## config.mk

```make
export PLATFORM = asap7
export DESIGN_NAME = uart_rx_fifo_flat
export DESIGN_NICKNAME = d
export VERILOG_FILES = /design/src/rtl/uart_pkg.sv /design/src/rtl/uart_rx_fifo_if.sv /design/src/rtl/uart_rx_fifo_sync_fifo.sv /design/src/rtl/uart_rx_fifo.sv /design/src/flat_wrapper.sv
export SDC_FILE = /design/constraint.sdc
export NUM_CORES = 1
export LEC_CHECK = 0
export BUFFER_PORTS_ARGS = -buffer_cell BUFx2_ASAP7_75t_R
export CAP_MARGIN = 20
export CORE_UTILIZATION = 30
export CORNER = BC
export DETAILED_ROUTE_END_ITERATION = 6
export HOLD_SLACK_MARGIN = 2.0
export PLACE_DENSITY = 0.54
export SKIP_CTS_REPAIR_TIMING = 1
export SYNTH_ARGS = -nofsm -noshare
export SYNTH_HDL_FRONTEND = slang
export SYNTH_SLANG_ARGS = --single-unit
```

## constraint.sdc

```tcl
# times in ps, capacitances in fF
create_clock -name clk -period 500 [get_ports clk]
set_input_delay 25 -clock clk [delete_from_list [all_inputs] [get_ports clk]]
set_output_delay 25 -clock clk [all_outputs]
set_load 10 [all_outputs]
```

## src/rtl/uart_pkg.sv

```systemverilog
// Shared constants, receiver state encoding and baud divider helper for the UART receive path.
package uart_pkg;

    localparam int OVERSAMPLE = 16;
    localparam int DATA_BITS  = 8;

    typedef enum logic [2:0] {
        IDLE      = 3'd0,
        START     = 3'd1,
        DATA      = 3'd2,
        STOP      = 3'd3,
        WAIT_HIGH = 3'd4
    } rx_state_t;

    // Rounded clocks per oversample tick, never below one.
    function automatic int tick_div(input int clk_hz, input int baud);
        int d;
        d = (clk_hz + (baud * OVERSAMPLE) / 2) / (baud * OVERSAMPLE);
        return (d < 1) ? 1 : d;
    endfunction

endpackage

```

## src/rtl/uart_rx_fifo_if.sv

```systemverilog
// Read-side bundle of the UART receiver: FIFO head handshake, occupancy and sticky error flags.
interface uart_rx_fifo_if
    import uart_pkg::*;
#(
    parameter int FIFO_DEPTH = 4
);
    localparam int CNT_W = $clog2(FIFO_DEPTH) + 1;

    logic [DATA_BITS-1:0] rd_data;
    logic                 rd_valid;
    logic                 rd_ready;
    logic                 frame_err;
    logic                 overrun;
    logic                 err_clr;
    logic [CNT_W-1:0]     fifo_count;

    modport master (
        output rd_data, rd_valid, frame_err, overrun, fifo_count,
        input  rd_ready, err_clr
    );

    modport slave (
        input  rd_data, rd_valid, frame_err, overrun, fifo_count,
        output rd_ready, err_clr
    );
endinterface

```

## src/rtl/uart_rx_fifo_sync_fifo.sv

```systemverilog
// Small circular byte buffer with wrap-bit pointers; a pop frees room for a same-cycle push even when full.
module sync_fifo #(
    parameter int WIDTH = 8,
    parameter int DEPTH = 4
) (
    input  logic                       clk,
    input  logic                       reset_n,
    input  logic                       push,
    input  logic [WIDTH-1:0]           push_data,
    input  logic                       pop,
    output logic [WIDTH-1:0]           head,
    output logic                       full,
    output logic                       empty,
    output logic [$clog2(DEPTH):0]     count
);
    localparam int AW = $clog2(DEPTH);

    logic [WIDTH-1:0] mem [DEPTH];
    logic [AW:0]      wr_ptr_reg;
    logic [AW:0]      rd_ptr_reg;
    logic [AW:0]      count_reg;
    logic             pop_ok;
    logic             push_ok;

    assign empty   = (wr_ptr_reg == rd_ptr_reg);
    assign full    = (wr_ptr_reg[AW] != rd_ptr_reg[AW]) &&
                     (wr_ptr_reg[AW-1:0] == rd_ptr_reg[AW-1:0]);
    assign pop_ok  = pop && !empty;
    assign push_ok = push && (!full || pop_ok);

    always_ff @(posedge clk) begin
        if (push_ok) begin
            mem[wr_ptr_reg[AW-1:0]] <= push_data;
        end
    end

    always_ff @(posedge clk or negedge reset_n) begin
        if (!reset_n) begin
            wr_ptr_reg <= '0;
            rd_ptr_reg <= '0;
            count_reg  <= '0;
        end else begin
            if (push_ok) wr_ptr_reg <= wr_ptr_reg + (AW+1)'(1);
            if (pop_ok)  rd_ptr_reg <= rd_ptr_reg + (AW+1)'(1);
            case ({push_ok, pop_ok})
                2'b10:   count_reg <= count_reg + (AW+1)'(1);
                2'b01:   count_reg <= count_reg - (AW+1)'(1);
                default: count_reg <= count_reg;
            endcase
        end
    end

    // Head reads as zero while empty so every output is clean out of reset.
    assign head  = empty ? '0 : mem[rd_ptr_reg[AW-1:0]];
    assign count = count_reg;

endmodule

```

## src/rtl/uart_rx_fifo.sv

```systemverilog
// 8N1 UART receiver with 16x oversampling, start-bit validation, sticky errors and a byte FIFO.
module uart_rx_fifo
    import uart_pkg::*;
#(
    parameter int CLK_FREQUENCY = 50000000,
    parameter int BAUD_RATE     = 115200,
    parameter int FIFO_DEPTH    = 4
) (
    input  logic           clk,
    input  logic           reset_n,
    input  logic           rx,
    uart_rx_fifo_if.master rd_if
);
    localparam int TICK_DIV = tick_div(CLK_FREQUENCY, BAUD_RATE);
    localparam int TICK_W   = (TICK_DIV > 1) ? $clog2(TICK_DIV) : 1;
    localparam logic [TICK_W-1:0] TICK_MAX = TICK_W'(TICK_DIV - 1);
    localparam int CNT_W    = $clog2(FIFO_DEPTH) + 1;

    localparam logic [2:0] S_IDLE      = IDLE;
    localparam logic [2:0] S_START     = START;
    localparam logic [2:0] S_DATA      = DATA;
    localparam logic [2:0] S_STOP      = STOP;
    localparam logic [2:0] S_WAIT_HIGH = WAIT_HIGH;

    localparam logic [3:0] MID_SAMPLE = 4'(OVERSAMPLE / 2 - 1);
    localparam logic [3:0] END_SAMPLE = 4'(OVERSAMPLE - 1);
    localparam logic [2:0] LAST_BIT   = 3'(DATA_BITS - 1);

    logic                  rx_meta_reg, rx_s_reg;
    logic [TICK_W-1:0]     tick_cnt_reg;
    logic                  tick;
    logic [2:0]            state_reg, state_next;
    logic [3:0]            sample_cnt_reg, sample_cnt_next;
    logic [2:0]            bit_cnt_reg, bit_cnt_next;
    logic [DATA_BITS-1:0]  shift_reg, shift_next;
    logic                  data_sample;
    logic                  push;
    logic                  set_frame, set_over;
    logic                  frame_err_reg, overrun_reg;
    logic                  fifo_full, fifo_empty;
    logic                  accept;
    logic [DATA_BITS-1:0]  fifo_head;
    logic [CNT_W-1:0]      fifo_count;

    // Flops idle high so reset never looks like a start edge.
    always_ff @(posedge clk or negedge reset_n) begin
        if (!reset_n) begin
            rx_meta_reg <= 1'b1;
            rx_s_reg    <= 1'b1;
        end else begin
            rx_meta_reg <= rx;
            rx_s_reg    <= rx_meta_reg;
        end
    end

    // Held at zero while idle so the tick phase starts at the falling edge.
    assign tick = (state_reg != S_IDLE) && (tick_cnt_reg == TICK_MAX);

    always_ff @(posedge clk or negedge reset_n) begin
        if (!reset_n) begin
            tick_cnt_reg <= '0;
        end else if (state_reg == S_IDLE || tick) begin
            tick_cnt_reg <= '0;
        end else begin
            tick_cnt_reg <= tick_cnt_reg + TICK_W'(1);
        end
    end

    // A pop in the same cycle frees a slot for the incoming byte.
    assign accept = !fifo_full || (rd_if.rd_ready && !fifo_empty);

    always_comb begin
        state_next      = state_reg;
        sample_cnt_next = sample_cnt_reg;
        bit_cnt_next    = bit_cnt_reg;
        data_sample     = 1'b0;
        push            = 1'b0;
        set_frame       = 1'b0;
        set_over        = 1'b0;
        case (state_reg)
            S_IDLE: begin
                if (!rx_s_reg) begin
                    state_next      = S_START;
                    sample_cnt_next = '0;
                    bit_cnt_next    = '0;
                end
            end
            S_START: begin
                if (tick) begin
                    sample_cnt_next = sample_cnt_reg + 4'd1;
                    if (sample_cnt_reg == MID_SAMPLE) begin
                        state_next      = rx_s_reg ? S_IDLE : S_DATA;
                        sample_cnt_next = '0;
                    end
                end
            end
            S_DATA: begin
                if (tick) begin
                    sample_cnt_next = sample_cnt_reg + 4'd1;
                    if (sample_cnt_reg == END_SAMPLE) begin
                        data_sample  = 1'b1;
                        bit_cnt_next = bit_cnt_reg + 3'd1;
                        if (bit_cnt_reg == LAST_BIT) state_next = S_STOP;
                    end
                end
            end
            S_STOP: begin
                if (tick) begin
                    sample_cnt_next = sample_cnt_reg + 4'd1;
                    if (sample_cnt_reg == END_SAMPLE) begin
                        if (rx_s_reg) begin
                            push       = accept;
                            set_over   = !accept;
                            state_next = S_IDLE;
                        end else begin
                            set_frame  = 1'b1;
                            state_next = S_WAIT_HIGH;
                        end
                    end
                end
            end
            S_WAIT_HIGH: begin
                if (rx_s_reg) state_next = S_IDLE;
            end
            default: state_next = S_IDLE;
        endcase
    end

    genvar gi;
    generate
        for (gi = 0; gi < DATA_BITS; gi++) begin : g_shift
            assign shift_next[gi] = (data_sample && bit_cnt_reg == 3'(gi)) ? rx_s_reg
                                                                             : shift_reg[gi];
        end
    endgenerate

    always_ff @(posedge clk or negedge reset_n) begin
        if (!reset_n) begin
            state_reg      <= S_IDLE;
            sample_cnt_reg <= '0;
            bit_cnt_reg    <= '0;
            shift_reg      <= '0;
        end else begin
            state_reg      <= state_next;
            sample_cnt_reg <= sample_cnt_next;
            bit_cnt_reg    <= bit_cnt_next;
            shift_reg      <= shift_next;
        end
    end

    // Setting wins over a simultaneous clear so no error can be lost.
    always_ff @(posedge clk or negedge reset_n) begin
        if (!reset_n) begin
            frame_err_reg <= 1'b0;
            overrun_reg   <= 1'b0;
        end else begin
            if (set_frame)          frame_err_reg <= 1'b1;
            else if (rd_if.err_clr) frame_err_reg <= 1'b0;
            if (set_over)           overrun_reg   <= 1'b1;
            else if (rd_if.err_clr) overrun_reg   <= 1'b0;
        end
    end

    sync_fifo #(
        .WIDTH (DATA_BITS),
        .DEPTH (FIFO_DEPTH)
    ) u_fifo (
        .clk       (clk),
        .reset_n   (reset_n),
        .push      (push),
        .push_data (shift_reg),
        .pop       (rd_if.rd_ready),
        .head      (fifo_head),
        .full      (fifo_full),
        .empty     (fifo_empty),
        .count     (fifo_count)
    );

    assign rd_if.rd_data    = fifo_head;
    assign rd_if.rd_valid   = !fifo_empty;
    assign rd_if.fifo_count = fifo_count;
    assign rd_if.frame_err  = frame_err_reg;
    assign rd_if.overrun    = overrun_reg;

endmodule

```

## src/flat_wrapper.sv

```systemverilog
// flat-port wrapper written by rule: the top's interface ports become plain ports
module uart_rx_fifo_flat import uart_pkg::*;
#(
    parameter int CLK_FREQUENCY = 50000000,
    parameter int BAUD_RATE     = 115200,
    parameter int FIFO_DEPTH    = 4
)
  (clk, reset_n, rx, rd_if_rd_data, rd_if_rd_valid, rd_if_frame_err, rd_if_overrun, rd_if_fifo_count, rd_if_rd_ready, rd_if_err_clr);
  uart_rx_fifo_if #(.FIFO_DEPTH(FIFO_DEPTH)) rd_if_i ();
  input  logic clk;
  input  logic reset_n;
  input  logic rx;
  output wire logic [$bits(rd_if_i.rd_data)-1:0] rd_if_rd_data;
  output wire logic [$bits(rd_if_i.rd_valid)-1:0] rd_if_rd_valid;
  output wire logic [$bits(rd_if_i.frame_err)-1:0] rd_if_frame_err;
  output wire logic [$bits(rd_if_i.overrun)-1:0] rd_if_overrun;
  output wire logic [$bits(rd_if_i.fifo_count)-1:0] rd_if_fifo_count;
  input wire logic [$bits(rd_if_i.rd_ready)-1:0] rd_if_rd_ready;
  input wire logic [$bits(rd_if_i.err_clr)-1:0] rd_if_err_clr;
  assign rd_if_rd_data = rd_if_i.rd_data;
  assign rd_if_rd_valid = rd_if_i.rd_valid;
  assign rd_if_frame_err = rd_if_i.frame_err;
  assign rd_if_overrun = rd_if_i.overrun;
  assign rd_if_fifo_count = rd_if_i.fifo_count;
  assign rd_if_i.rd_ready = rd_if_rd_ready;
  assign rd_if_i.err_clr = rd_if_err_clr;
  uart_rx_fifo #(.CLK_FREQUENCY(CLK_FREQUENCY), .BAUD_RATE(BAUD_RATE), .FIFO_DEPTH(FIFO_DEPTH)) u_core (.clk(clk), .reset_n(reset_n), .rx(rx), .rd_if(rd_if_i));
endmodule
```

==> results of run 1 <==
stage by stage:
step / setup WS (ps) / util
after floorplan: 273 / -
after global placement: 245 / 0.324
after detailed placement: 243 / 0.324
after CTS: 210 / 0.337
after global routing: 201 / 0.339
final: 216 / 0.339
power by group:
part / internal, W / switching, W
clock network: 0.000109 / 0.0000807
registers: 0.000186 / 0.0000162
logic: 0.000110 / 0.000161
critical path: cells and delay by family (launching register included):
family          cells  cell delay (ps)
flops               1               77
xor+xnor            1               41
simple gates        1               37
buf+inv             1               26
compound gates      1               23
logic make-up (layout without fill, tap and decap cells):
logic type | count (synthesis) | in the layout | synth area share
AOI/OAI and AO/OA | 104 | 104 | 0.226
xor gates and xnor gates | 19 | 19 | 0.0572
buffers and inverters | 66 | 77 | 0.0717
DFF | 68 | 68 | 0.431
other | 1 | 36 | 0.000821
and+or+nand+nor | 123 | 123 | 0.213
metal layers:
layer	up-vias	track usage	wire [um]
M1	1324	-	-
M2	1920	0.120	398
M3	95	0.104	467
M4	30	0.0121	36
M5	0	0.0208	28
M6	0	0	0
M7	-	0	0
area by class of cell:
cell class,instances,area share
sequential,68,0.386
tie,36,0.0265
clock buffer,13,0.0341
timing repair buffer,24,0.0296
multi-input combinational,246,0.444
tap,98,0.0480
clock inverter,3,0.00416
inverter,37,0.0274
layout by cell type, fill, tap and decap left out, types with 3 or more instances in the layout:
master | synthesis | final
INVx1 | 36 | 36
AND2x2 | 37 | 37
XOR2x2 | 8 | 8
OR5x2 | 3 | 3
AND3x1 | 12 | 12
DFFASRHQNx1 | 36 | 36
AND4x1 | 3 | 3
OA211x2 | 18 | 18
XNOR2x2 | 11 | 11
AOI21x1 | 44 | 44
OR4x1 | 7 | 7
BUFx4 | 0 | 9
OA21x2 | 21 | 21
OR2x2 | 5 | 5
DFFHQNx1 | 32 | 32
TIEHIx1 | 1 | 36
NAND2x1 | 25 | 25
AO21x1 | 9 | 9
OR3x1 | 8 | 8
OAI21x1 | 3 | 3
BUFx2 | 28 | 23
NOR2x1 | 15 | 15
OR5x1 | 4 | 4
worst paths after layout:
check | start | end | slack, ps | cells past startpoint
hold reg to reg | u_core.rx_meta_reg$_DFF_PN1_ | u_core.rx_s_reg$_DFF_PN1_ | 31 | 1
setup / recovery | u_core.u_fifo.rd_ptr_reg[0]$_DFFE_PN0P_ | rd_if_rd_data[6] | 216 | 4
max in group asynchronous | reset_n | u_core.rx_s_reg$_DFF_PN1_ | 437 | 2
min in group asynchronous | reset_n | u_core.u_fifo.count[1]$_DFFE_PN0P_ | 7 | 2
hold / removal | rd_if_err_clr | u_core.rd_if.frame_err$_DFFE_PN0P_ | 6 | 4
setup reg to reg | u_core.rx_s_reg$_DFF_PN1_ | u_core.u_fifo.mem[3][6]$_DFFE_PP_ | 240 | 4
==> flow_summary.json, run 1 <==
{
  "status": "completed",
  "synth_top_cell_by_area": "DFFASRHQNx1",
  "ys_ff_latch": 68,
  "whs_ps": 6.46,
  "cp.arrival_ps": 259,
  "gp_congestion": 0.529,
  "slew_headroom": 0.537,
  "setup_viol": 0,
  "drv_slew": 0,
  "maxCapViolations": 0,
  "rsz0062_at_grt": "no",
  "total_power_w": 0.000662,
  "finalCritPeriodShare": 0.568,
  "dpl.cell_count": 504,
  "insertion_delay_ps": 48,
  "cp_cell_sequence": "XOR2x2 > OR3x1 > OA21x2 > BUFx2",
  "grt_max_degree": 37,
  "ys_seq_area_frac": 0.431,
  "cts_tree": "done",
  "finalNetCount": 427,
  "die_w_um": 15.3,
  "synthTopCellsByCount": "44 x AOI21x1, 37 x AND2x2, 36 x DFFASRHQNx1, 36 x INVx1, 32 x DFFHQNx1",
  "synth_ff_type": "DFFASRHQNx1",
  "finalCriticalPeriod_ps": 284,
  "numClockSinks": 68,
  "yosysMostFrequentCell": "AOI21x1",
  "avgSynthCellArea_sq_um": 0.140,
  "area_growth_pct": 11.7,
  "multiInputGateArea_sq_um": 26.4,
  "grt_overflow": 0,
  "cp_max_fo": 14,
  "die_area_sq_um": 235,
  "drc_errors": 0,
  "yosysWarnings": 1,
  "largest_reg_flops": 32,
  "regArea_sq_um": 23.0,
  "cp-end-kind": "output port",
  "rows": 49,
  "final_area_sq_um": 59.5,
  "startpoint_type": "flip-flop",
  "ant_nets": 0,
  "dp_hpwl_um": 658,
  "max_freq_mhz": 3520,
  "finalNonFillerCells": 525,
  "wl_um": 931,
  "worstSetupPathType": "flip-flop to output port",
  "ys_types": 33,
  "peakVddDrop_mv": 2.43,
  "viasPerCell": 6.42,
  "first_pass_iters": 3,
  "io_buffers": 18,
  "worst_pin_slew_ps": 148,
  "start_util": 0.303,
  "syn_area_sq_um": 53.3,
  "clock_path_buffers": 2,
  "die_h_um": 15.3,
  "post-synth-top-area-fraction": 0.256,
  "synth_cells": 381,
  "grt_pass1_wl_mm": 1.54,
  "numCtsBuffers": 9,
  "path_clk_slew_ps": 17,
  "async_flop_share": 0.529,
  "final_layout_size_suffix_gt1_frac": 0.349,
  "hp-class": "input pin to flip-flop",
  "worst_path_largest_cell_delay_ps": 77,
  "powerDensity_mw_per_mm2": 11100,
  "nFillCells": 834,
  "diodes": 0,
  "core_region_area_sq_um": 176,
  "ios": 19,
  "drtIter0Drc": 59,
  "grtUsageTotal": 0.0525,
  "p_leak_nw": 33.8,
  "crit_slowest_cell": "DFFASRHQNx1",
  "cts_root_buffer": "BUFx4",
  "wl_per_cell_um": 1.77,
  "grt_pass1_vias": 3201,
  "cp.required_ps": 475,
  "yosys-top-cells-area": "DFFASRHQNx1 26%, DFFHQNx1 18%, AOI21x1 9.6%, AND2x2 6.1%, NAND2x1 4.1%",
  "fin_skew_ps": 3.21,
  "vias": 3369,
  "timing.setup.tns_ps": 0,
  "timing_hold_violations_final": 0,
  "placed_area_sq_um": 56.9,
  "cts_max_level": 3
}
Note: power is estimated with default switching activity, not from simulation.
==> run 2: changes to the inputs <==
--- a/config.mk
+++ b/config.mk
@@ -11,7 +11,7 @@
 export CORNER = BC
 export DETAILED_ROUTE_END_ITERATION = 6
 export HOLD_SLACK_MARGIN = 2.0
-export PLACE_DENSITY = 0.54
+export PLACE_DENSITY = 0.56
 export SKIP_CTS_REPAIR_TIMING = 1
 export SYNTH_ARGS = -nofsm -noshare
 export SYNTH_HDL_FRONTEND = slang
==> constraint.sdc (replaced) <==
# times in ps, capacitances in fF
create_clock -name clk -period 230 [get_ports clk]
set_input_delay 11.5 -clock clk [delete_from_list [all_inputs] [get_ports clk]]
set_output_delay 11.5 -clock clk [all_outputs]
set_load 10 [all_outputs]
==> flow_summary.json, run 2 (synthesis gave the netlist of run 1 again) <==
{
  "status": "completed",
  "wl_um": 972,
  "final_core_util": 0.358,
  "grtUsageTotal": 0.0539,
  "cts_tree": "done",
  "numClockSinks": 68,
  "finalCritPeriodShare": 0.976,
  "drtIter0Drc": 132,
  "finalNetCount": 464,
  "path_clk_slew_ps": 16,
  "first_pass_iters": 3,
  "ios": 19,
  "timing_hold_violations_final": 0,
  "cts_root_buffer": "BUFx4",
  "rows": 49,
  "grt_overflow": 0,
  "insertion_delay_ps": 47,
  "setup_viol": 0,
  "max_freq_mhz": 4460,
  "whs_ps": 3.90,
  "grt_pass1_wl_mm": 1.59,
  "startpoint_type": "flip-flop",
  "final_common_cell": "AOI21x1",
  "dp_hpwl_um": 709,
  "finalCriticalPeriod_ps": 224,
  "cp-end-kind": "flip-flop",
  "grt_pass1_vias": 3311,
  "gp_congestion": 0.538,
  "powerDensity_mw_per_mm2": 23600,
  "crit_end": "u_core.u_fifo.mem[3][2]$_DFFE_PP_",
  "final_area_sq_um": 62.9,
  "r2r_setup_slack_ps": 6,
  "vias": 3509,
  "reg2reg_to": "u_core.u_fifo.mem[3][2]$_DFFE_PP_",
  "r2r_cells": 5,
  "crit_slowest_cell": "OR5x1",
  "die_h_um": 15.3,
  "slew_headroom": 0.768,
  "die_w_um": 15.3,
  "worstSetupPathType": "flip-flop to flip-flop",
  "dpl.cell_count": 524,
  "viasPerCell": 6.24,
  "grt_max_degree": 35,
  "wl_per_cell_um": 1.73,
  "cp.required_ps": 264,
  "numCtsBuffers": 9,
  "io_buffers": 18,
  "die_area_sq_um": 235,
  "cts_max_level": 3,
  "routed-wl-m4_um": 57,
  "clock_path_buffers": 2,
  "peakVddDrop_mv": 4.63,
  "nFillCells": 814,
  "ant_nets": 0,
  "dr_wl_m3_um": 479,
  "maxCapViolations": 0,
  "placed_area_sq_um": 58.6,
  "m2_length_um": 407,
  "finalNonFillerCells": 562,
  "drc_errors": 0,
  "worst_path_largest_cell_delay_ps": 56,
  "core_region_area_sq_um": 176,
  "start_util": 0.303,
  "total_power_w": 0.00148,
  "cp_max_fo": 9,
  "cp-startpoint": "u_core.sample_cnt_reg[0]$_DFFE_PN0P_",
  "hp-class": "input pin to flip-flop",
  "p_leak_nw": 37.9,
  "worst_pin_slew_ps": 74.3,
  "layout_common_cells": "44 x AOI21x1, 37 x AND2x2, 36 x DFFASRHQNx1, 36 x TIEHIx1, 35 x INVx1",
  "critPathMostFrequentCell": "OR5x1",
  "final_layout_size_suffix_gt1_frac": 0.407,
  "cp_cell_sequence": "OR4x1 > OR5x1 > OR5x1 > AND2x2 > AOI21x1",
  "diodes": 0,
  "largest_reg_flops": 32,
  "area_growth_pct": 18.1,
  "cp.arrival_ps": 258,
  "fin_skew_ps": 3.14,
  "drv_slew": 0,
  "timing.rr.start": "u_core.sample_cnt_reg[0]$_DFFE_PN0P_"
}
run 2: report_power, final:
part	leakage [nW]	total, W	switching, W	internal (W)
Sequential	7.89	0.000429	0.0000247	0.000404
Combinational	28.5	0.000699	0.000378	0.000320
Clock	1.53	0.000357	0.000156	0.000201
Total	37.9	0.00148	0.000559	0.000925
run 2: cell type report:
cell class | count | area (sq um) | share of cell area
Clock buffer | 16 | 1.94 | 0.0308
Inverter | 37 | 1.65 | 0.0262
Multi-Input combinational cell | 246 | 26.5 | 0.421
Sequential cell | 68 | 23.0 | 0.365
Tap cell | 98 | 2.86 | 0.0454
Tie cell | 36 | 1.57 | 0.0250
Timing Repair Buffer | 61 | 5.44 | 0.0865
run 2: worst min-delay path by stage:
stage	depth (start not counted)	endpoint	from	slack [ps]
final	5	u_core.rd_if.frame_err$_DFFE_PN0P_	rd_if_err_clr	4
after global routing	5	u_core.rd_if.frame_err$_DFFE_PN0P_	rd_if_err_clr	2
after CTS	1	u_core.rx_meta_reg$_DFF_PN1_	rx	-39
after detailed placement	1	u_core.rx_meta_reg$_DFF_PN1_	rx	13
after global placement	1	u_core.rx_meta_reg$_DFF_PN1_	rx	13
after floorplan	0	u_core.rx_meta_reg$_DFF_PN1_	reset_n	-14
run 2: metal layers:
metal  part of all wire  track usage  vias to the layer above
M7                    0            0                        -
M1                    -            -                     1398
M4                0.059       0.0125                       30
M5                0.028       0.0185                        0
M6                    0            0                        0
M2                 0.42        0.124                     1956
M3                 0.49        0.108                      125
run 2: critical path: cells and delay by family, from the launching register on:
family | cells | cell delay [ps]
simple gates | 4 | 154
flops | 1 | 44
compound gates | 1 | 9
run 2: per-stage QoR:
| step | setup WS (ps) | TNS [ps] |
|---|---|---|
| 3_3_place_gp | 11.3 | 0 |
| 5_1_grt | -0.211 | -0.226 |
| 4_1_cts | -21.8 | -174 |
| 6_report | 5.62 | 0 |
| 3_5_place_dp | 6.72 | 0 |
| 2_1_floorplan | 3.20 | 0 |
